--- src/rtl/mem_stage_lsu.sv ---
// M-stage load/store unit: IDLE -> REQ -> DONE handshake with a variable-latency data memory.
// Optional MISALIGN_CHECK_EN: misaligned accesses skip memory, return zero and flag misalignM.
module mem_stage_lsu (
    input  logic        clk,
    input  logic        rst,
    input  logic        memWriteM,
    input  logic [1:0]  resultSrcM,
    input  logic [31:0] ALUResultM,
    input  logic [31:0] writeDataM,
    output logic [31:0] readDataM,
    output logic        stallM,
    output logic        memReq,
    output logic        memWe,
    output logic [31:0] memAddr,
    output logic [31:0] memWData,
    input  logic        memAck,
    input  logic [31:0] memRData
`ifdef MISALIGN_CHECK_EN
    ,
    output logic        misalignM
`endif
);

    typedef enum logic [1:0] {IDLE, REQ, DONE} state_t;

    state_t state;
    logic   access;
    logic   is_load;

    // Store wins when both store and load-select are set.
    assign access  = memWriteM | (resultSrcM == 2'b01);
    assign is_load = ~memWriteM & (resultSrcM == 2'b01);

`ifdef MISALIGN_CHECK_EN
    logic misaligned;
    assign misaligned = |ALUResultM[1:0];
`endif

    always_ff @(posedge clk or posedge rst) begin
        if (rst) begin
            state     <= IDLE;
            readDataM <= 32'b0;
`ifdef MISALIGN_CHECK_EN
            misalignM <= 1'b0;
`endif
        end else begin
`ifdef MISALIGN_CHECK_EN
            misalignM <= 1'b0;
`endif
            case (state)
                IDLE: begin
                    if (access) begin
`ifdef MISALIGN_CHECK_EN
                        if (misaligned) begin
                            state     <= DONE;
                            misalignM <= 1'b1;
                            if (is_load)
                                readDataM <= 32'b0;
                        end else begin
                            state <= REQ;
                        end
`else
                        state <= REQ;
`endif
                    end
                end
                REQ: begin
                    if (memAck) begin
                        state <= DONE;
                        if (is_load)
                            readDataM <= memRData;
                    end
                end
                DONE:    state <= IDLE;
                default: state <= IDLE;
            endcase
        end
    end

    // memReq decodes straight from state so an async reset drops it immediately.
    assign memReq   = (state == REQ);
    assign stallM   = ((state == IDLE) & access) | (state == REQ);
    assign memWe    = memWriteM;
    assign memAddr  = ALUResultM & ~32'h3;
    assign memWData = writeDataM;

endmodule

--- config.mk ---
export PLATFORM = ihp-sg13g2
export DESIGN_NAME = mem_stage_lsu
export DESIGN_NICKNAME = d
export VERILOG_FILES = /design/src/rtl/mem_stage_lsu.sv
export SDC_FILE = /design/constraint.sdc
export NUM_CORES = 1
export LEC_CHECK = 0
export BUFFER_PORTS_ARGS = -buffer_cell sg13g2_buf_4
export CORE_MARGIN = 17
export CORE_UTILIZATION = 33
export DETAILED_ROUTE_END_ITERATION = 6
export PLACE_DENSITY = 0.76
export SYNTH_ARGS = -nofsm -noshare
export SYNTH_HDL_FRONTEND = slang
export SYNTH_SLANG_ARGS = --single-unit
--- constraint.sdc ---
create_clock -name clk -period 1 [get_ports clk]
set_clock_uncertainty 0.1 [all_clocks]
set_input_delay 0 -clock clk [delete_from_list [all_inputs] [get_ports clk]]
set_output_delay 0 -clock clk [all_outputs]
set_load 0.03 [all_outputs]
Word level (Yosys, flattened, before mapping). Cells that the tools add are included.

Eq/ne operators: 4. Multiplexer cells: 3. Bitwise logic cells: 5. Reduce and logical (&&, ||, !) cells: 3.

Operator list (count): 2-bit by 1-bit == test with 1-bit output (second input constant) (2); 2-bit 2-to-1 mux (2); 2-bit one-hot mux with 2 select lines (1); 3-bit AND reduction (1); 1-bit bitwise AND (2); 2-bit logical NOT (1); 2-bit by 1-bit inequality test with 1-bit output (second input constant) (1); 2-bit inequality test (second input constant) (1); 1-bit bitwise OR (2); 2-bit AND reduction (1); 1-bit inverter (1).

Register bits: 34. Bits of input ports: 102. Output and inout bits: 99. Word-level logic and storage cells: 17.

Logic depth before layout (Yosys ltp). Gate-level depths: netlist (run 1).

Depth after elaboration: 4. Mapped depth: 4. Gate-level depth less buffers: 3.

Least setup slack after synthesis (run 1). Ideal clock, no wire load.

Path kind: flip-flop to flip-flop. Start point: register state[1]. End point: register readDataM[0]. Library setup time: 0.122 ns. Arrival time: 0.864 ns. Required time: 0.778 ns. Slack: -0.086 ns. Stages on the path, launching flop included: 5. Buffers on the path: 1. Period minus slack after synthesis: 1.086 ns. Cells stage by stage: dfrbpq_1 -> nand3b_1 -> nor3_2 -> buf_8 -> mux2_1.

Cells in the longest elaborated chain, start to end: 2.

RTL lines: start, declared (RTL line 26) `state_t state;`; start signal, assigned (RTL line 41) `state <= IDLE;`; start signal, assigned (RTL line 63) `state <= REQ;`; start signal, assigned (RTL line 69) `state <= DONE;`; 2-bit by 1-bit == test with 1-bit output (RTL line 50) `case (state)`; 3-bit AND reduction (no source line); end signal, assigned (RTL line 71) `readDataM <= memRData;`; end, declared (RTL line 10) `output logic [31:0] readDataM,`.

Every way passes these cells. A chain may end at the register's enable or synchronous reset.

Final worst setup path (run 1).
Start point: input port memAck. End point: register readDataM[28].

Cells in the longest elaborated chain, start to end: 1.

RTL lines: start, declared (RTL line 16) `input logic memAck,`; 3-bit AND reduction (no source line).

Every way passes these cells.

==> qor_table.md, run 1 <==
| Parameter | Value | Unit |
|---|---|---|
| Category of the critical setup timing path | in2reg | - |
| Total routing resource utilization after global routing | 0.0755 | - |
| Synth warn | 1 | - |
| CTS H-tree lvls | 3 | - |
| Distinct cell type count after synthesis | 14 | - |
| Combinational power share | 0.395 | - |
| Final weighted congestion in routability-driven placement | 0.534 | - |
| Design internal power | 4.35 | mW |
| Peak supply drop | 7.42 | mV |
| Clock tree from TritonCTS | built | - |
| Clock sink count | 34 | - |
| Number of buffer and inverter instances along the worst setup path | 4 | - |
| Portion of the post-synthesis area used by sequential elements | 0.577 | - |
| Number of iterations in the first detailed-routing pass | 4 | - |
| Critical Path Slowest Stage Cell | dlygate4sd3_1 | - |
| P_leak | 262 | nW |
| Violated checks | negative setup slack | - |
| Final-layout fill cell count | 380 | - |
| Slew at the pin closest to its max-slew limit | 0.203 | ns |
| Final Power | 6.09 | mW |
| Synthesized instance count | 144 | - |
| Flop pwr share | 0.492 | - |
| Library cell used as clock root buffer | buf_4 | - |
| Total negative slack for setup checks | -2.25 | ns |
| Syn-to-layout area delta | 86.6 | % |
| Class of the most critical hold timing path | in2async | - |
| CP Data Required Time | 1.01 | ns |
| RSZ-0062 raised after global routing | yes | - |
| First-pass GRT wire length | 12.7 | mm |
| Final Routed Wirelength | 9.25 | mm |
| Worst path cell trace | buf_4, dlygate4sd3_1, nand3b_1, nor3_2, buf_8, buf_2, mux2_1 | - |
| Final instance count without filler cells | 279 | - |
| I/O pins | 201 | - |
| Vias after detailed routing | 1293 | - |
| Height of the die | 128 | um |
| Layout Utilization | 0.638 | - |
| Largest driver fanout on the critical path | 6 | - |
| Share of the synthesized area in the top cell type | 0.577 | - |
| Clock tree buffer depth | 2 | - |
| Largest stage delay, worst path | 0.37 | ns |
| Arr. time, crit path | 1.10 | ns |
| Diode insertion count for antenna repair | 0 | - |
| Setup Slack @ Placement | -0.0699 | ns |
| Final-layout worst hold slack | 0.0455 | ns |
| Predominant post-synthesis flop cell | dfrbpq_1 | - |
| Largest delay share family, worst path | buffers and inverters | - |
| Antenna-violating nets left | 0 | - |
| # DRC | 0 | - |
| Number of max-fanout violations in the final report | 0 | - |
| Max transition margin | 0.919 | - |
| Top cells by area in the synthesized netlist | dfrbpq_1, mux2_1, buf_1, buf_8, mux2_2 | - |
| Setup slack of the critical path after layout | -0.0902 | ns |
| Post-placement cell area | 3620 | sq um |
| Clk Latency, worst-skew pair | 0.22 | ns |
| Share of final-layout standard cells stronger than drive strength 1 | 0.341 | - |
| Net switching power | 1.74 | mW |
| Worst setup path startpoint | memAck | - |
| Number of core rows | 24 | - |
| Status | finished with violations | - |
| Inst Count DP | 164 | - |
| Post-layout nets | 377 | - |
| Largest net degree at the start of global routing | 9 | - |
| Synthesized area divided by synthesized cell count | 20.1 | sq um |
| Critical Path End Type | flip-flop | - |
| Horizontal die dimension | 128 | um |
| Total die area | 16300 | sq um |
| Mapped cell area | 2890 | sq um |
| Total gr overflow | 0 | - |
| #FFs+latches synth | 34 | - |
| Min Clock Period, post-route | 1.09 | ns |
| Starting density of the core | 0.342 | - |
| Post-Layout Inst Area | 5390 | sq um |
| Tap cells | 0 | - |
| Max frequency | 917 | MHz |
| Port Buffers | 72 | - |
| List of most frequent post-synthesis cells | buf_1, dfrbpq_1, mux2_1, buf_8 | - |
| DR WL/cell | 33.2 | um |
| Placeable core region | 8450 | sq um |
| R2R Path Start | state[1]$_DFFE_PP0P_ | - |
| Area fraction in and, or, nand and nor cells after synthesis | 0.0188 | - |
| DP HPWL | 4.82 | mm |
| Multiplexer share of the synthesized area | 0.202 | - |
| Number of antenna violations at the first check in global routing | 0 | - |
| Average vias per placed instance | 4.63 | - |
| Compound-gate portion of the synthesized area | 0.00817 | - |
| Final Hold Violating Endpoints | 0 | - |
| Crit share post-route | 1.09 | - |
| Total power divided by cell area | 1130 | nW/um^2 |
| Total of max-cap violations | 0 | - |
| Number of DRC violations after detailed-routing iteration 0 | 75 | - |
| Number of global-route vias before repair | 1534 | - |
| Clock power share | 0.113 | - |
| Final-report max-slew violation count | 0 | - |
| Cell type contributing the most total cell area after synthesis | dfrbpq_1 | - |
| Kind of launch point of the worst setup path | input port | - |
| Main combinational cell family by area after synthesis | multiplexers | - |
| Switching share of total power | 0.286 | - |
| Setup Viol. Count Final | 31 | - |
| XOR/XNOR Fraction of Synth Area | 0 | - |
| Most frequent cell after synthesis | buf_1 | - |
| Inserted Clock Buffers | 9 | - |
| Clock slew at reported path FFs | 0.04 | ns |
-- layout by cell type (no fill, tap or decap) --
cell | Yosys | routed
buf_16 | 0 | 1
nor2b_1 | 1 | 1
nor3_2 | 1 | 1
nand2b_1 | 1 | 1
mux2_2 | 2 | 2
tielo | 1 | 2
inv_1 | 2 | 8
a21oi_1 | 1 | 1
dlygate4sd3_1 | 0 | 97
buf_8 | 3 | 4
nand3b_1 | 1 | 1
mux2_1 | 30 | 30
a221oi_1 | 1 | 1
nor2_1 | 1 | 1
dfrbpq_1 | 34 | 34
buf_2 | 0 | 6
buf_1 | 65 | 7
buf_4 | 0 | 81
-- layer usage --
layer / routed length, um / GRT usage
Metal2: 5300 / 0.197
Metal3: 3940 / 0.114
Metal4: 7 / 0
Metal5: 0 / 0
-- final timing paths --
kind / to / slack [ns] / depth (start not counted)
min in group clk: readDataM[4]$_DFFE_PP0P_ / 0.09 / 5
worst min-delay path: readDataM[2]$_DFFE_PP0P_ / 0.05 / 2
worst max-delay path: readDataM[28]$_DFFE_PP0P_ / -0.09 / 7
worst max register to register: readDataM[28]$_DFFE_PP0P_ / -0.06 / 5
max in group asynchronous: readDataM[15]$_DFFE_PP0P_ / 0.55 / 3
worst min register to register: readDataM[30]$_DFFE_PP0P_ / 0.22 / 1
-- worst reg2reg max path: stages, from the launching register on --
cell	delay, ns
dfrbpq_1	0.18
nand3b_1	0.14
nor3_2	0.15
buf_8	0.12
buf_2	0.09
mux2_1	0.16
-- registers in the layout, indices dropped and copies added, names as in the netlist --
| name | count |
|---|---|
| state | 2 |
| readDataM | 32 |
-- layout make-up --
| cell class | count | area [sq um] | share of cell area |
|---|---|---|---|
| Inverter | 2 | 10.9 | 0.00202 |
| Timing Repair Buffer | 187 | 2870 | 0.533 |
| Clock buffer | 9 | 131 | 0.0242 |
| Clock inverter | 6 | 32.7 | 0.00606 |
| Tie cell | 2 | 14.5 | 0.00269 |
| Multi-Input combinational cell | 39 | 662 | 0.123 |
| Sequential cell | 34 | 1670 | 0.309 |
-- logic make-up after synthesis --
family          Yosys count
buf+inv                  70
flops                    34
mux                      32
simple gates              5
compound gates            2
other cells               1
-- repair_timing --
| action | in CTS | in global routing |
|---|---|---|
| pin swaps | 2 | 1 |
| resized for setup | 2 | 0 |
| setup buffers | 1 | 2 |
| endpoints found under the setup margin | 29 | 32 |
| hold buffers | 94 | 3 |
| hold endpoints to repair | 96 | 2 |
-- power groups by stage --
stage	Clock [mW]	Sequential (mW)	Combinational, mW
final	0.685	3.00	2.41
after global routing	0.767	3.05	2.51
after CTS	0.702	3.00	2.38
after detailed placement	0	3.01	2.02
after global placement	0	3.01	1.99
after floorplan	0	3.55	0.596
Note: power is estimated with default switching activity, not from simulation.
==> inputs of run 2 (changes only) <==
Settings changed: CORE_MARGIN 17 to unset.
==> qor_table.md, run 2 (same netlist as run 1, synthesis figures left out) <==
| Parameter | Value | Unit | vs previous |
|---|---|---|---|
| Status | finished with violations | - |  |
| Violated checks | negative setup slack | - |  |
| Largest stage delay, worst path | 0.20 | ns | -0.17 ns |
| Final weighted congestion in routability-driven placement | 0.545 | - | +2.2% |
| Height of the die | 129 | um | +0.78% |
| Kind of launch point of the worst setup path | flip-flop | - |  |
| Inst Count DP | 168 | - | +2.4% |
| CP Data Required Time | 1.01 | ns | about the same |
| Setup Viol. Count Final | 33 | - | +6.5% |
| Number of iterations in the first detailed-routing pass | 4 | - | unchanged |
| Clock sink count | 34 | - | unchanged |
| First-pass GRT wire length | 13.2 | mm | +4.1% |
| Flop2flop setup slack | -0.18 | ns | -0.12 ns |
| Final-layout fill cell count | 354 | - | -6.8% |
| P_leak | 256 | nW | -2.1% |
| Total power divided by cell area | 1100 | nW/um^2 | -2.6% |
| Antenna-violating nets left | 0 | - | unchanged |
| Inserted Clock Buffers | 9 | - | unchanged |
| Final Routed Wirelength | 9.66 | mm | +4.4% |
| Final-layout worst hold slack | 0.115 | ns | +0.0696 ns |
| Most used cells in the layout excluding fill and tap cells | dlygate4sd3_1, buf_4, dfrbpq_1 | - |  |
| Category of the critical setup timing path | reg2reg | - |  |
| Peak supply drop | 6.71 | mV | -9.5% |
| Library cell used as clock root buffer | buf_4 | - |  |
| Critical Path Slowest Stage Cell | dfrbpq_1 | - |  |
| Flip-flop count of the largest register, all copies and words added | 32 | - | unchanged |
| Capture instance of the worst register-to-register path | readDataM[25]$_DFFE_PP0P_ | - |  |
| Total gr overflow | 0 | - | unchanged |
| Share of final-layout standard cells stronger than drive strength 1 | 0.331 | - | -0.00944 |
| Switching share of total power | 0.287 | - | +0.00104 |
| Average vias per placed instance | 4.51 | - | -2.7% |
| Most flops, register | readDataM | - |  |
| Port Buffers | 72 | - | unchanged |
| Setup slack of the critical path after layout | -0.185 | ns | -0.0943 ns |
| Wire length on Metal4 | 44 | um | +530% |
| Hold Path Origin | resultSrcM[0] | - |  |
| Number of DRC violations after detailed-routing iteration 0 | 52 | - | -31% |
| Arr. time, crit path | 1.19 | ns | +0.09 ns |
| Worst path cell trace | nand3b_1, buf_1, nor3_2, buf_8, buf_16, mux2_2 | - |  |
| Diode insertion count for antenna repair | 0 | - | unchanged |
| Path depth of the worst reg2reg path | 6 | - | +1 |
| Sum of routed wire segments on Metal2 | 5.71 | mm | +7.6% |
| Final Hold Violating Endpoints | 0 | - | unchanged |
| Syn-to-layout area delta | 93.8 | % |  |
| Max transition margin | 0.918 | - | -0.00108 |
| DR WL/cell | 33.0 | um | -0.57% |
| R2R Path Start | state[0]$_DFFE_PP0P_ | - |  |
| Final-report max-slew violation count | 0 | - | unchanged |
| Leading registers by flop count | readDataM: 32 flops, state: 2 flops | - |  |
| Class of the most critical hold timing path | in2reg | - |  |
| Critical Path End Type | flip-flop | - |  |
| Max frequency | 844 | MHz | -8.0% |
| Setup Slack @ Placement | -0.110 | ns | -0.0398 ns |
| Combinational power share | 0.400 | - | +0.005 |
| Total of max-cap violations | 0 | - | unchanged |
| Detailed-routed wire length on Metal3 | 3.90 | mm | -1.0% |
| Horizontal die dimension | 129 | um | +0.78% |
| Flop pwr share | 0.490 | - | -0.002 |
| Cells on Worst Hold Path | 5 | - |  |
| Design internal power | 4.39 | mW | +0.97% |
| Clock tree from TritonCTS | built | - |  |
| Number of antenna violations at the first check in global routing | 0 | - | unchanged |
| Crit share post-route | 1.18 | - | +0.0943 |
| Clock power share | 0.110 | - | -0.003 |
| Post-layout nets | 391 | - | +3.7% |
| Starting density of the core | 0.342 | - | unchanged |
| Net switching power | 1.77 | mW | +1.5% |
| Placeable core region | 8450 | sq um | unchanged |
| Slew at the pin closest to its max-slew limit | 0.206 | ns | +0.00272 ns |
| Vias after detailed routing | 1321 | - | +2.2% |
| CTS H-tree lvls | 3 | - | unchanged |
| Total routing resource utilization after global routing | 0.0780 | - | +0.00255 |
| # DRC | 0 | - | unchanged |
| Number of core rows | 24 | - | unchanged |
| DP HPWL | 4.83 | mm | +0.29% |
| Clock tree buffer depth | 2 | - | unchanged |
| RSZ-0062 raised after global routing | yes | - |  |
| Largest driver fanout on the critical path | 8 | - | +2 |
| Final instance count without filler cells | 293 | - | +5.0% |
| I/O pins | 201 | - | unchanged |
| Total die area | 16500 | sq um | +1.6% |
| Clock slew at reported path FFs | 0.04 | ns | about the same |
| Clk Latency, worst-skew pair | 0.22 | ns | about the same |
| Worst min-delay path endpoint | readDataM[5]$_DFFE_PP0P_ | - |  |
| Tap cells | 0 | - | unchanged |
| Number of global-route vias before repair | 1519 | - | -0.98% |
| Largest net degree at the start of global routing | 9 | - | unchanged |
| Number of max-fanout violations in the final report | 0 | - | unchanged |
| Final Power | 6.16 | mW | +1.1% |
| Min Clock Period, post-route | 1.18 | ns | +0.0943 ns |
| Commonest non-fill, non-tap cell in the layout | dlygate4sd3_1 | - |  |
-- run 2: changes by cell type in the layout (fill, tap and decap cells not counted), sizes merged --
| cell | previous run | this run |
|---|---|---|
| buf | 99 | 112 |
| dlygate4sd3 | 97 | 98 |
-- run 2: worst max-delay path, delay by kind of cell, from the launching register on --
kind,cells,cell delay (ns)
buf+inv,3,0.32
simple gates,2,0.28
flops,1,0.20
mux,1,0.17
-- run 2: layout make-up --
cell class / count / area (sq um) / area share
clock buffers: 9 / 131 / 0.0233
inverters: 2 / 10.9 / 0.00194
repair buffers: 201 / 3080 / 0.550
flip-flops and latches: 34 / 1670 / 0.298
multi-input cells: 39 / 662 / 0.118
tie cells: 2 / 14.5 / 0.00259
clock inverters: 6 / 32.7 / 0.00583
-- run 2: power by group through the flow --
| stage | logic (mW) | registers, mW | clock network [mW] |
|---|---|---|---|
| after CTS | 2.44 | 3.02 | 0.699 |
| final | 2.46 | 3.02 | 0.678 |
| after global placement | 2.00 | 3.02 | 0 |
| after detailed placement | 2.02 | 3.03 | 0 |
| after floorplan | 0.596 | 3.55 | 0 |
| after global routing | 2.58 | 3.08 | 0.757 |
-- run 2: per-stage QoR --
stage               cell area [sq um]  setup TNS, ns  utilization
detailed placement               3650          -2.26        0.432
CTS                              5580          -3.62        0.661
global placement                 3650         -0.913        0.432
finish                           5600          -5.46        0.663
floorplan                        2900          -2.61            -
global route                     5600          -7.49        0.663
-- run 2: what timing repair did --
item / in CTS / in global routing
setup buffers: 11 / 1
gates resized for setup: 6 / 3
pin swaps: 1 / 1
endpoints found under the setup margin: 32 / 33
hold endpoints to repair: 96 / 0
hold buffers: 98 / 0
-- run 2: worst max-delay path by stage --
stage | start | endpoint | slack, ns | cells after the start
detailed placement | state[1]$_DFFE_PP0P_ | readDataM[0]$_DFFE_PP0P_ | -0.11 | 5
global route | state[1]$_DFFE_PP0P_ | readDataM[25]$_DFFE_PP0P_ | -0.25 | 6
finish | state[0]$_DFFE_PP0P_ | readDataM[25]$_DFFE_PP0P_ | -0.18 | 6
floorplan | state[1]$_DFFE_PP0P_ | readDataM[0]$_DFFE_PP0P_ | -0.09 | 4
CTS | state[1]$_DFFE_PP0P_ | readDataM[25]$_DFFE_PP0P_ | -0.13 | 5
global placement | state[1]$_DFFE_PP0P_ | readDataM[25]$_DFFE_PP0P_ | -0.04 | 5
-- run 2: metal layers --
layer,track usage,up-vias,share of wire
Metal1,-,730,-
Metal2,0.210,576,0.59
Metal3,0.114,12,0.40
Metal4,0,3,0.0046
Metal5,0,-,0.00062
